File: config.mk
export PLATFORM = ihp-sg13g2
export DESIGN_NAME = shift_sequencer_flat
export DESIGN_NICKNAME = d
export VERILOG_FILES = /design/src/rtl/shift_seq_pkg.sv /design/src/rtl/shift_sequencer_if.sv /design/src/rtl/shift_amt_counter.sv /design/src/rtl/shift_sequencer.sv /design/src/flat_wrapper.sv
export SDC_FILE = /design/constraint.sdc
export NUM_CORES = 1
export LEC_CHECK = 0
export BUFFER_PORTS_ARGS = -buffer_cell sg13g2_buf_4
export CAP_MARGIN = 25
export CORE_MARGIN = 20
export CORE_UTILIZATION = 30
export CTS_BUF_LIST = sg13g2_buf_2
export DETAILED_ROUTE_END_ITERATION = 8
export SYNTH_ARGS = -nofsm -noshare
export SYNTH_HDL_FRONTEND = slang
export SYNTH_SLANG_ARGS = --single-unit
File: constraint.sdc
create_clock -name clk -period 1.55 [get_ports clk]
set_input_delay 0.0775 -clock clk [delete_from_list [all_inputs] [get_ports clk]]
set_output_delay 0.0775 -clock clk [all_outputs]
set_load 0.02 [all_outputs]
File: src/rtl/shift_seq_pkg.sv
// Shared types and defaults for the shift-register sequencer.
package shift_seq_pkg;

    localparam int DEF_WIDTH = 8;
    localparam int DEF_AMT_W = 4;

    typedef enum logic [1:0] {
        ST_IDLE  = 2'd0,
        ST_LOAD  = 2'd1,
        ST_SHIFT = 2'd2,
        ST_DONE  = 2'd3
    } state_t;

endpackage

File: src/rtl/shift_sequencer_if.sv
// Job request channel into the sequencer.
// valid/ready: a job transfers on a rising edge where req_valid and req_ready are
// both high; the source holds req_data/req_amt/req_arith stable while req_valid waits.
interface shift_sequencer_if
    import shift_seq_pkg::*;
#(
    parameter int WIDTH = DEF_WIDTH,
    parameter int AMT_W = DEF_AMT_W
);
    logic             req_valid;
    logic             req_ready;
    logic [WIDTH-1:0] req_data;
    logic [AMT_W-1:0] req_amt;
    logic             req_arith;

    modport master (
        output req_valid,
        output req_data,
        output req_amt,
        output req_arith,
        input  req_ready
    );

    modport slave (
        input  req_valid,
        input  req_data,
        input  req_amt,
        input  req_arith,
        output req_ready
    );
endinterface

File: src/rtl/shift_amt_counter.sv
// Loadable down-counter for the remaining shift count; last flags one shift left.
module shift_amt_counter #(
    parameter int AMT_W = 4
) (
    input  logic             clk,
    input  logic             reset,
    input  logic             load,
    input  logic [AMT_W-1:0] load_val,
    input  logic             dec,
    output logic             last
);
    logic [AMT_W-1:0] cnt;

    always_ff @(posedge clk) begin
        if (reset) begin
            cnt <= '0;
        end else if (load) begin
            cnt <= load_val;
        end else if (dec && (cnt != '0)) begin
            cnt <= cnt - 1'b1;
        end
    end

    assign last = (cnt == AMT_W'(1));
endmodule

File: src/rtl/shift_sequencer.sv
// Sequences an external right-shift register: load, N shifts, capture Q.
// All register controls are decoded from the state register only.
module shift_sequencer
    import shift_seq_pkg::*;
#(
    parameter int WIDTH = DEF_WIDTH,
    parameter int AMT_W = DEF_AMT_W
) (
    input  logic             clk,
    input  logic             reset,
    shift_sequencer_if.slave req,
    output logic             reg_load_n,
    output logic [WIDTH-1:0] reg_load_val,
    output logic             reg_shift,
    output logic             reg_asr,
    output logic             reg_reset_n,
    input  logic [WIDTH-1:0] reg_q,
    output logic             busy,
    output logic             done,
    output logic [WIDTH-1:0] result,
    output logic             result_valid,
    output state_t           dbg_state
);
    state_t           state_q, state_d;
    logic [WIDTH-1:0] data_q;
    logic [AMT_W-1:0] amt_q;
    logic             arith_q;
    logic [WIDTH-1:0] result_q;
    logic             result_valid_q;
    logic             accept;
    logic             cnt_last;
    logic [AMT_W-1:0] amt_clamped;

    assign accept      = (state_q == ST_IDLE) && req.req_valid;
    // Shifting further than WIDTH changes nothing, so the amount saturates there.
    assign amt_clamped = (req.req_amt > AMT_W'(WIDTH)) ? AMT_W'(WIDTH) : req.req_amt;

    always_ff @(posedge clk) begin
        if (reset) begin
            state_q        <= ST_IDLE;
            data_q         <= '0;
            amt_q          <= '0;
            arith_q        <= 1'b0;
            result_q       <= '0;
            result_valid_q <= 1'b0;
        end else begin
            state_q <= state_d;
            if (accept) begin
                data_q         <= req.req_data;
                amt_q          <= amt_clamped;
                arith_q        <= req.req_arith;
                result_valid_q <= 1'b0;
            end
            if (state_q == ST_DONE) begin
                result_q       <= reg_q;
                result_valid_q <= 1'b1;
            end
        end
    end

    always_comb begin
        state_d = state_q;
        case (state_q)
            ST_IDLE:  if (req.req_valid) state_d = ST_LOAD;
            ST_LOAD:  state_d = (amt_q != '0) ? ST_SHIFT : ST_DONE;
            ST_SHIFT: if (cnt_last) state_d = ST_DONE;
            ST_DONE:  state_d = ST_IDLE;
            default:  state_d = ST_IDLE;
        endcase
    end

    shift_amt_counter #(.AMT_W(AMT_W)) u_cnt (
        .clk      (clk),
        .reset    (reset),
        .load     (state_q == ST_LOAD),
        .load_val (amt_q),
        .dec      (state_q == ST_SHIFT),
        .last     (cnt_last)
    );

    assign req.req_ready = (state_q == ST_IDLE);
    assign busy          = (state_q != ST_IDLE);
    assign reg_load_n    = (state_q != ST_LOAD);
    assign reg_load_val  = data_q;
    assign reg_shift     = (state_q == ST_SHIFT);
    assign reg_asr       = (state_q == ST_SHIFT) && arith_q;
    assign reg_reset_n   = ~reset;
    assign done          = (state_q == ST_DONE);
    assign result        = result_q;
    assign result_valid  = result_valid_q;
    assign dbg_state     = state_q;
endmodule

File: src/flat_wrapper.sv
// flat-port wrapper written by rule: the top's interface ports become plain ports
module shift_sequencer_flat import shift_seq_pkg::*;
#(
    parameter int WIDTH = DEF_WIDTH,
    parameter int AMT_W = DEF_AMT_W
)
  (clk, reset, reg_load_n, reg_load_val, reg_shift, reg_asr, reg_reset_n, reg_q, busy, done, result, result_valid, dbg_state, req_req_valid, req_req_data, req_req_amt, req_req_arith, req_req_ready);
  shift_sequencer_if #(.WIDTH(WIDTH), .AMT_W(AMT_W)) req_i ();
  input  logic clk;
  input  logic reset;
  output logic reg_load_n;
  output logic [WIDTH-1:0] reg_load_val;
  output logic reg_shift;
  output logic reg_asr;
  output logic reg_reset_n;
  input  logic [WIDTH-1:0] reg_q;
  output logic busy;
  output logic done;
  output logic [WIDTH-1:0] result;
  output logic result_valid;
  output state_t dbg_state;
  input wire logic [$bits(req_i.req_valid)-1:0] req_req_valid;
  input wire logic [$bits(req_i.req_data)-1:0] req_req_data;
  input wire logic [$bits(req_i.req_amt)-1:0] req_req_amt;
  input wire logic [$bits(req_i.req_arith)-1:0] req_req_arith;
  output wire logic [$bits(req_i.req_ready)-1:0] req_req_ready;
  assign req_i.req_valid = req_req_valid;
  assign req_i.req_data = req_req_data;
  assign req_i.req_amt = req_req_amt;
  assign req_i.req_arith = req_req_arith;
  assign req_req_ready = req_i.req_ready;
  shift_sequencer #(.WIDTH(WIDTH), .AMT_W(AMT_W)) u_core (.clk(clk), .reset(reset), .req(req_i), .reg_load_n(reg_load_n), .reg_load_val(reg_load_val), .reg_shift(reg_shift), .reg_asr(reg_asr), .reg_reset_n(reg_reset_n), .reg_q(reg_q), .busy(busy), .done(done), .result(result), .result_valid(result_valid), .dbg_state(dbg_state));
endmodule
==> impl_metrics.toml, run 1 <==
[status]
outcome = "completed"

[routing]
routed_wl_um = 5050
drc_errors = 0
via_per_inst = 4.93
vias = 1173
drtPass1Iterations = 4
dr_wl_metal4_um = 38
top_layer_used = "Metal4"
wl_metal2_um = 2790
drtIter0Drc = 68
wl_metal3_um = 2230
routedWlPerCell_um = 21.2
drtAntennaViolNets = 0

[cells_and_area]
fill_cells = 504
insertedDiodeCount = 0
drive_gt1_share_pct = 30.7
nets = 264
syn_to_final_growth_pct = 41.0

[cts]
clk_pin_slew_ns = 0.08
clk_latency_ns = 0.22
cts_tree = "built"
numCtsBuffers = 5
clockRootBuffer = "buf_2"
cts_resized = 0
clk_path_buf_depth = 2
cts.sinks = 28
cts_setup_buffers = 0
htree_levels = 2
postCtsHoldBufs = 1

[power]
power_frac_comb_pct = 18.8
power_density_mw_per_mm2 = 449
pwr-share-clk_pct = 13.9
p_leak_nw = 291
p_sw_share_pct = 21.1
internal_power_w = 0.00125
power_w = 0.00158
pwr-share-seq_pct = 67.4
vdd_drop_max_mv = 2.23
p_switching_w = 0.000334

[yosys]
ys_seq_area_share_pct = 55.0
synth.avg_cell_area_sq_um = 17.2
synth_cells = 145
synth.ff_latch_count = 28
yosysMostFrequentCell = "nand2_1"
ys.flop_type = "dfrbpq_1"
ys_types = 24
ys.warnings.count = 1
synth_top_area_share_pct = 55.0
synth_top_area_cell = "dfrbpq_1"
synth_common_cells = "31 x nand2_1, 28 x dfrbpq_1, 22 x a21oi_1, 11 x nand2_2, 8 x nor2_1"
synth_area_leaders = "dfrbpq_1 55%, nand2_1 9.0%, a21oi_1 8.0%"
synth_area_sq_mm = 0.00249

[timing]
tns_ns = 0
setup_viol = 0
clock_skew_ns = 0.00469
finalCriticalPeriod_ns = 1.14
finalHoldViolCount = 0
drv_fanout = 0
maxSlewHeadroom_pct = 92.2
min_period_over_period_pct = 73.4
finalMaxSlewViolations = 0
tightestPinTransition_ns = 0.196
rsz0062_at_grt = "false"
fmax_mhz = 879

[grt]
grt_use_total_pct = 4.21
antenna_found_initial = 0
grt_pass1_wl_um = 7960
grt_pass1_vias = 1216
grt_overflow = 0
grt_start_max_net_pins = 9

[placed_design]
gp_congestion = 0.513
dp_hpwl_um = 4120
numPortBuffers = 49

[floorplanning]
io_pins = 50
initial_core_util_pct = 31.6
tapCellCount = 0
die_x_um = 131
dieArea_sq_mm = 0.0172
die_h_um = 131
rows = 23
coreArea_sq_mm = 0.00789

[worst_setup_path]
path_max_fanout = 8
setup.worst_path.class = "register to output port"
crit_required_ns = 1.47
start_kind = "register"
cp-end-kind = "output port"
arrival_ns = 1.06

[job]
cap_viol_max_count = 0

[hold_path]
hp-class = "input port to register"
-- kinds of logic (layout without fill, tap and decap cells) --
logic type / Yosys count / after routing / share of synthesized area [%]
and+or+nand+nor: 69 / 69 / 24.1
buffers and inverters: 12 / 78 / 6.40
AOI/OAI and AO/OA: 35 / 35 / 14.3
DFF: 28 / 28 / 55.0
other: 1 / 28 / 0.291
-- per-stage QoR --
stage | hold slack (ns) | instances | utilization (%) | setup slack, ns | instance area, sq um
2_1_floorplan | 0.174 | 172 | - | 0.601 | 2690
3_3_place_gp | 0.221 | 226 | 42.6 | 0.558 | 3360
3_5_place_dp | 0.220 | 226 | 42.6 | 0.531 | 3360
4_1_cts | 0.000330 | 232 | 43.4 | 0.394 | 3420
5_1_grt | 0.00363 | 238 | 44.6 | 0.267 | 3520
6_report | 0.0186 | 238 | 44.6 | 0.412 | 3520
-- power by group through the flow --
stage               sequential [W]  clock [W]  combinational, W
floorplan                  0.00110          0          0.000171
global placement           0.00109          0          0.000287
detailed placement         0.00109          0          0.000290
CTS                        0.00106   0.000226          0.000292
global route               0.00107   0.000250          0.000328
finish                     0.00106   0.000219          0.000296
-- layout by cell type, fill, tap and decap left out, types with 3 or more instances in the layout --
master / count
tiehi: 28
dfrbpq_1: 28
buf_1: 12
a21oi_1: 22
and2_1: 4
nand2_2: 11
nand2b_1: 3
nand3b_1: 3
inv_1: 4
buf_2: 5
a21oi_2: 5
nor2_1: 8
dlygate4sd3_1: 7
nor3_1: 4
buf_4: 49
nand2_1: 31
o21ai_1: 6
-- sequential cells by signal, indices dropped and copies added (netlist names) --
name	flops
u_core.reg_load_val	8
u_core.dbg_state	2
u_core.arith_q	1
u_core.u_cnt.cnt	4
u_core.result_valid	1
u_core.result	8
u_core.amt_q	4
-- routing by layer --
metal | up-vias | GRT usage (%)
Metal1 | 661 | -
Metal2 | 500 | 10.8
Metal3 | 12 | 6.54
Metal4 | 0 | 0
Metal5 | - | 0
-- layout make-up --
cell class | instances | area, sq um | share of cell area (%)
timing repair buffer | 68 | 913 | 25.9
tie | 28 | 203 | 5.78
inverter | 5 | 29.0 | 0.825
clock buffer | 5 | 45.4 | 1.29
multi-input combinational | 104 | 956 | 27.2
sequential | 28 | 1370 | 39.0
-- final timing paths --
path,cells after the start,slack (ns),startpoint,to
setup reg to reg,5,0.51,u_core.dbg_state[0],u_core.dbg_state[0]
setup / recovery,5,0.41,u_core.dbg_state[1],reg_asr
hold reg to reg,2,0.31,u_core.result[1],u_core.result[1]
hold / removal,3,0.02,req_req_data[2],u_core.reg_load_val[2]
-- critical path, cell delays in order, from the launching register on --
cell and delay [ns]:
dfrbpq_1 0.21, buf_1 0.16, nand2b_1 0.15, inv_1 0.10, and2_1 0.11, buf_4 0.10
(Power assumes the default switching activity.)
==> run 2: changes to the inputs <==
- ABC_AREA: not set -> 1
- clock period: 1.55 -> 1 ns (I/O delays scaled with it)
==> run 2 against run 1 <==
- global-route usage rose by 0.16 points
- cell area fell by 2.5%
- wire length fell by 0.61%
- largest cell class unchanged
- critical endpoint is now reg_reset_n
- flip-flop and latch count did not move
- register-to-register slack got worse by 0.37 ns
- combinational power rose by 130%
- utilization rose by 1.8 points
- count of clock-buffer cells in the layout did not move
- highest routed layer is now Metal3
- synthesized cell count rose by 4.8%
- first-iteration DRC count fell by 56%
- sequential power rose by 67%
- final cell count rose by 2.1%
==> impl_metrics.toml, run 2 <==
[status]
outcome = "completed"

[routing]
drtPass1Iterations = 3
vias = 1127
routed_wl_um = 5020
drc_errors = 0
drtAntennaViolNets = 0
via_per_inst = 4.64
routedWlPerCell_um = 20.7
drtIter0Drc = 30

[timing]
fmax_mhz = 1100
rsz0062_at_grt = "false"
finalCriticalPeriod_ns = 0.912
min_period_over_period_pct = 91.2
finalMaxSlewViolations = 0
clock_skew_ns = 0.00656
finalHoldViolCount = 0
setup_viol = 0
finalWorstSetupSlack_ns = 0.0883
tns_ns = 0
maxSlewHeadroom_pct = 93.0
tightestPinTransition_ns = 0.176
drv_fanout = 0

[placed_design]
numPortBuffers = 49
dp.cells = 235
preCtsSetupSlack_ns = 0.0644
dp_hpwl_um = 4130
gp_congestion = 0.512

[yosys]
ys_seq_area_share_pct = 57.7
ys.warnings.count = 1
synth_area_leaders = "dfrbpq_1 58%, a21oi_1 8.4%, o21ai_1 8.0%"
synth_comb_area_leader = "compound AO/OA/AOI/OAI gates"
synth-compound-area-share_pct = 17.8
synth_top_area_cell = "dfrbpq_1"
synth_common_cells = "28 x dfrbpq_1, 25 x inv_1, 22 x a21oi_1, 21 x o21ai_1, 15 x nand2_1"
yosys-mux-area-fraction_pct = 0
ys.flop_type = "dfrbpq_1"
synth_simple_gate_area_share_pct = 15.6
synth_xor_area_share_pct = 0
ys_types = 17
synth.ff_latch_count = 28
synth.avg_cell_area_sq_um = 15.6
synth_area_sq_mm = 0.00238
yosysMostFrequentCell = "dfrbpq_1"
synth_top_area_share_pct = 57.7
synth_cells = 152

[cts]
clk_latency_ns = 0.21
numCtsBuffers = 5
cts.sinks = 28
clockRootBuffer = "buf_2"
cts_tree = "built"
clk_pin_slew_ns = 0.08
htree_levels = 2
clk_path_buf_depth = 2
cts_setup_buffers = 0

[worst_setup_path]
path_max_fanout = 6
arrival_ns = 0.86
worstRegToRegCells = 5
start_kind = "input port"
setup.worst_path.class = "input port to output port"
slowest_stage = "dlygate4sd3_1"
cp_cell_sequence = "dlygate4sd3_1 > buf_4 > inv_1 > buf_1 > buf_4"
crit_top_cell = "buf_4"
cp-end-kind = "output port"
max_stage_delay_ns = 0.36
crit_required_ns = 0.95

[grt]
grt_use_metal3_pct = 7.67
antenna_found_initial = 0
grt_start_max_net_pins = 9
use_metal4_pct = 0
grt_overflow = 0
metal2_usage_pct = 10.1
grt_use_total_pct = 4.37
grt_pass1_wl_um = 7690
top_usage_layer = "Metal2"
grt_pass1_vias = 1232

[floorplanning]
io_pins = 50
tapCellCount = 0
coreArea_sq_mm = 0.00738
die_h_um = 129
die_x_um = 129
dieArea_sq_mm = 0.0167
initial_core_util_pct = 32.2
rows = 22

[hold_path]
holdPathStages = 3
hp-class = "input port to register"

[cells_and_area]
nets = 269
finalNonFillerCells = 243
insertedDiodeCount = 0
fill_cells = 475
utilization_pct = 46.4
layout_common_cells = "49 x buf_4, 28 x tiehi, 26 x dfrbpq_1"
drive_gt1_share_pct = 27.6
syn_to_final_growth_pct = 44.2
final_common_cell = "buf_4"

[power]
vdd_drop_max_mv = 5.24
power_density_mw_per_mm2 = 813
p_leak_nw = 262
power_w = 0.00279

[job]
cap_viol_max_count = 0
==> run 2: worst max-delay path, delay by kind of cell <==
family   cells  cell delay [ns]
buf+inv      5             0.81
==> run 2: metal layers <==
metal   wire [um]  up-vias
Metal2       2600      462
Metal4          0        0
Metal5          0        -
Metal3       2420        0
Metal1          -      665
==> run 2: logic make-up (layout without fill, tap and decap cells) <==
group	after synthesis	count (layout)
buffers and inverters	32	96
other	1	28
flip-flops	28	28
AO/OA/AOI/OAI	46	46
AND/OR/NAND/NOR	45	45
==> run 2: through the flow <==
step                instance area, sq um  hold WS, ns
floorplan                           2570        0.173
global placement                    3320        0.191
detailed placement                  3320        0.194
CTS                                 3390      0.00671
global route                        3430      0.00783
finish                              3430       0.0253
==> run 2: layout make-up <==
cell class	count	area, sq um	area share, %
Inverter	26	147	4.29
Clock buffer	5	45.4	1.32
Tie cell	28	203	5.93
Sequential cell	28	1380	40.1
Multi-Input combinational cell	91	800	23.3
Timing Repair Buffer	65	858	25.0
==> run 2: repair_timing <==
action | CTS | global route
endpoints found under the hold margin | 1 | 2
hold buffers | 1 | 2
pin swaps | 0 | 0
gates resized for setup | 2 | 3
setup endpoints to repair | 2 | 3
==> run 2: where the power goes <==
part	switching, W	internal, W
clock	0.000220	0.000101
combinational	0.000373	0.000320
sequential	0.0000743	0.00170
total	0.000668	0.00212
==> run 2: worst paths after layout <==
check | start | endpoint | slack (ns)
worst max register to register | u_core.dbg_state[1] | u_core.reg_load_val[0] | 0.14
worst min register to register | u_core.result[1] | u_core.result[1] | 0.30
worst min-delay path | req_req_amt[1] | u_core.amt_q[1] | 0.03
worst max-delay path | reset | reg_reset_n | 0.09
==> run 3: changes to the inputs <==
- RECOVER_POWER: not set -> 25
==> run 3 against run 2 <==
- cell area is 2.8% lower
- final cell count stayed put
- clock power hardly changed
- fmax is 0.11% higher
- utilization is 1.3 points lower
- wire length hardly changed
- critical path depth stayed put
- register-to-register slack hardly changed
- combinational power is 4.9% lower
- critical endpoint unchanged
==> impl_metrics.toml, run 3 (same netlist as run 2, synthesis figures left out) <==
[status]
outcome = "completed"

[floorplanning]
tapCellCount = 0
die_h_um = 129
coreArea_sq_mm = 0.00738
rows = 22
io_pins = 50
die_x_um = 129
dieArea_sq_mm = 0.0167
initial_core_util_pct = 32.2

[power]
power_density_mw_per_mm2 = 825
vdd_drop_max_mv = 5.50
p_switching_w = 0.000664
p_leak_nw = 264
pwr-share-seq_pct = 64.4
p_sw_share_pct = 24.1
internal_power_w = 0.00209
power_frac_comb_pct = 23.9
pwr-share-clk_pct = 11.7

[grt]
antenna_found_initial = 0
grt_pass1_wl_um = 7690
grt_use_total_pct = 4.37
grt_start_max_net_pins = 9
grt_pass1_vias = 1232
grt_overflow = 0

[timing]
fmax_mhz = 1100
tightestPinTransition_ns = 0.176
finalCriticalPeriod_ns = 0.911
drv_fanout = 0
rsz0062_at_grt = "false"
clock_skew_ns = 0.00659
setup_viol = 0
min_period_over_period_pct = 91.1
tns_ns = 0
finalHoldViolCount = 0
maxSlewHeadroom_pct = 93.0
finalMaxSlewViolations = 0

[hold_path]
min_to = "u_core.amt_q[1]"
holdPathStages = 3
hp-class = "input port to register"
worstHoldStart = "req_req_amt[1]"

[job]
cap_viol_max_count = 0

[worst_setup_path]
path_max_fanout = 6
slowest_stage = "dlygate4sd3_1"
crit_required_ns = 0.95
crit_top_cell = "buf_4"
max_stage_delay_ns = 0.36
arrival_ns = 0.86
cp-end-kind = "output port"
worstRegToRegCells = 5
reg2reg_to = "u_core.reg_load_val[0]"
cp_cell_sequence = "dlygate4sd3_1 > buf_4 > inv_1 > buf_1 > buf_4"
start_kind = "input port"
setup.worst_path.class = "input port to output port"
reg2reg_slack_ns = 0.14
reg2reg_from = "u_core.dbg_state[1]"

[routing]
vias = 1127
drtPass1Iterations = 3
drtIter0Drc = 27
drtAntennaViolNets = 0
drc_errors = 0
via_per_inst = 4.64
routed_wl_um = 5020
routedWlPerCell_um = 20.7

[cts]
clk_pin_slew_ns = 0.08
clockRootBuffer = "buf_2"
numCtsBuffers = 5
htree_levels = 2
cts.sinks = 28
cts_setup_buffers = 0
cts_tree = "built"
clk_path_buf_depth = 2
clk_latency_ns = 0.21

[cells_and_area]
layout_common_cells = "36 x buf_4, 28 x tiehi, 26 x dfrbpq_1"
drive_gt1_share_pct = 22.2
utilization_pct = 45.2
syn_to_final_growth_pct = 40.2
final_common_cell = "buf_4"
insertedDiodeCount = 0
nets = 269

[placed_design]
dp_hpwl_um = 4130
numPortBuffers = 49
gp_congestion = 0.512
==> run 3: cell count changes in the layout (fill, tap and decap cells not counted) <==
cell / before / now
buf_1: 11 / 24
buf_4: 49 / 36
==> run 3: cell type report <==
class | count | area [sq um]
inverter | 26 | 147
sequential | 28 | 1380
clock buffer | 5 | 45.4
tie | 28 | 203
multi-input combinational | 91 | 800
fill | 483 | 4050
timing repair buffer | 65 | 764
==> run 3: worst max path at each step <==
stage | startpoint | endpoint | slack [ns]
2_1_floorplan | u_core.dbg_state[1] | u_core.u_cnt.cnt[1] | 0.06
3_3_place_gp | u_core.dbg_state[0] | u_core.u_cnt.cnt[1] | 0.1
3_5_place_dp | u_core.dbg_state[0] | u_core.u_cnt.cnt[1] | 0.06
4_1_cts | u_core.dbg_state[0] | reg_asr | 0.04
5_1_grt | u_core.dbg_state[1] | done | 0.02
6_report | reset | reg_reset_n | 0.09
==> run 3: power groups by stage <==
stage / Sequential (W) / Combinational (W) / Clock (W)
CTS: 0.00177 / 0.000695 / 0.000343
global placement: 0.00180 / 0.000685 / 0
global route: 0.00178 / 0.000743 / 0.000387
finish: 0.00177 / 0.000659 / 0.000322
detailed placement: 0.00180 / 0.000690 / 0
floorplan: 0.00184 / 0.000343 / 0
==> run 3: worst max-delay path, delay by kind of cell <==
kind / cells / cell delay [ns]
buffers and inverters: 5 / 0.81
==> run 3: through the flow <==
stage / area, sq um / total power, W / setup WS [ns] / instances / hold slack, ns
CTS: 3390 / 0.00281 / 0.0365 / 241 / 0.00671
global route: 3330 / 0.00291 / 0.0189 / 243 / 0.00783
global placement: 3320 / 0.00248 / 0.0970 / 235 / 0.191
finish: 3330 / 0.00275 / 0.0893 / 243 / 0.0255
floorplan: 2570 / 0.00218 / 0.0602 / 179 / 0.173
detailed placement: 3320 / 0.00249 / 0.0644 / 235 / 0.194
==> run 3: repair_timing <==
item,CTS,global route
gates cloned,0,0
endpoints found under the setup margin,2,3
gates resized for setup,2,3
endpoints found under the hold margin,1,2
hold buffers,1,2
==> run 3: routing by layer <==
| metal | routed length [um] | GRT usage, % | part of all wire (%) |
|---|---|---|---|
| Metal2 | 2600 | 10.1 | 52 |
| Metal3 | 2430 | 7.67 | 48 |
| Metal4 | 0 | 0 | 0 |
| Metal5 | 0 | 0 | 0 |
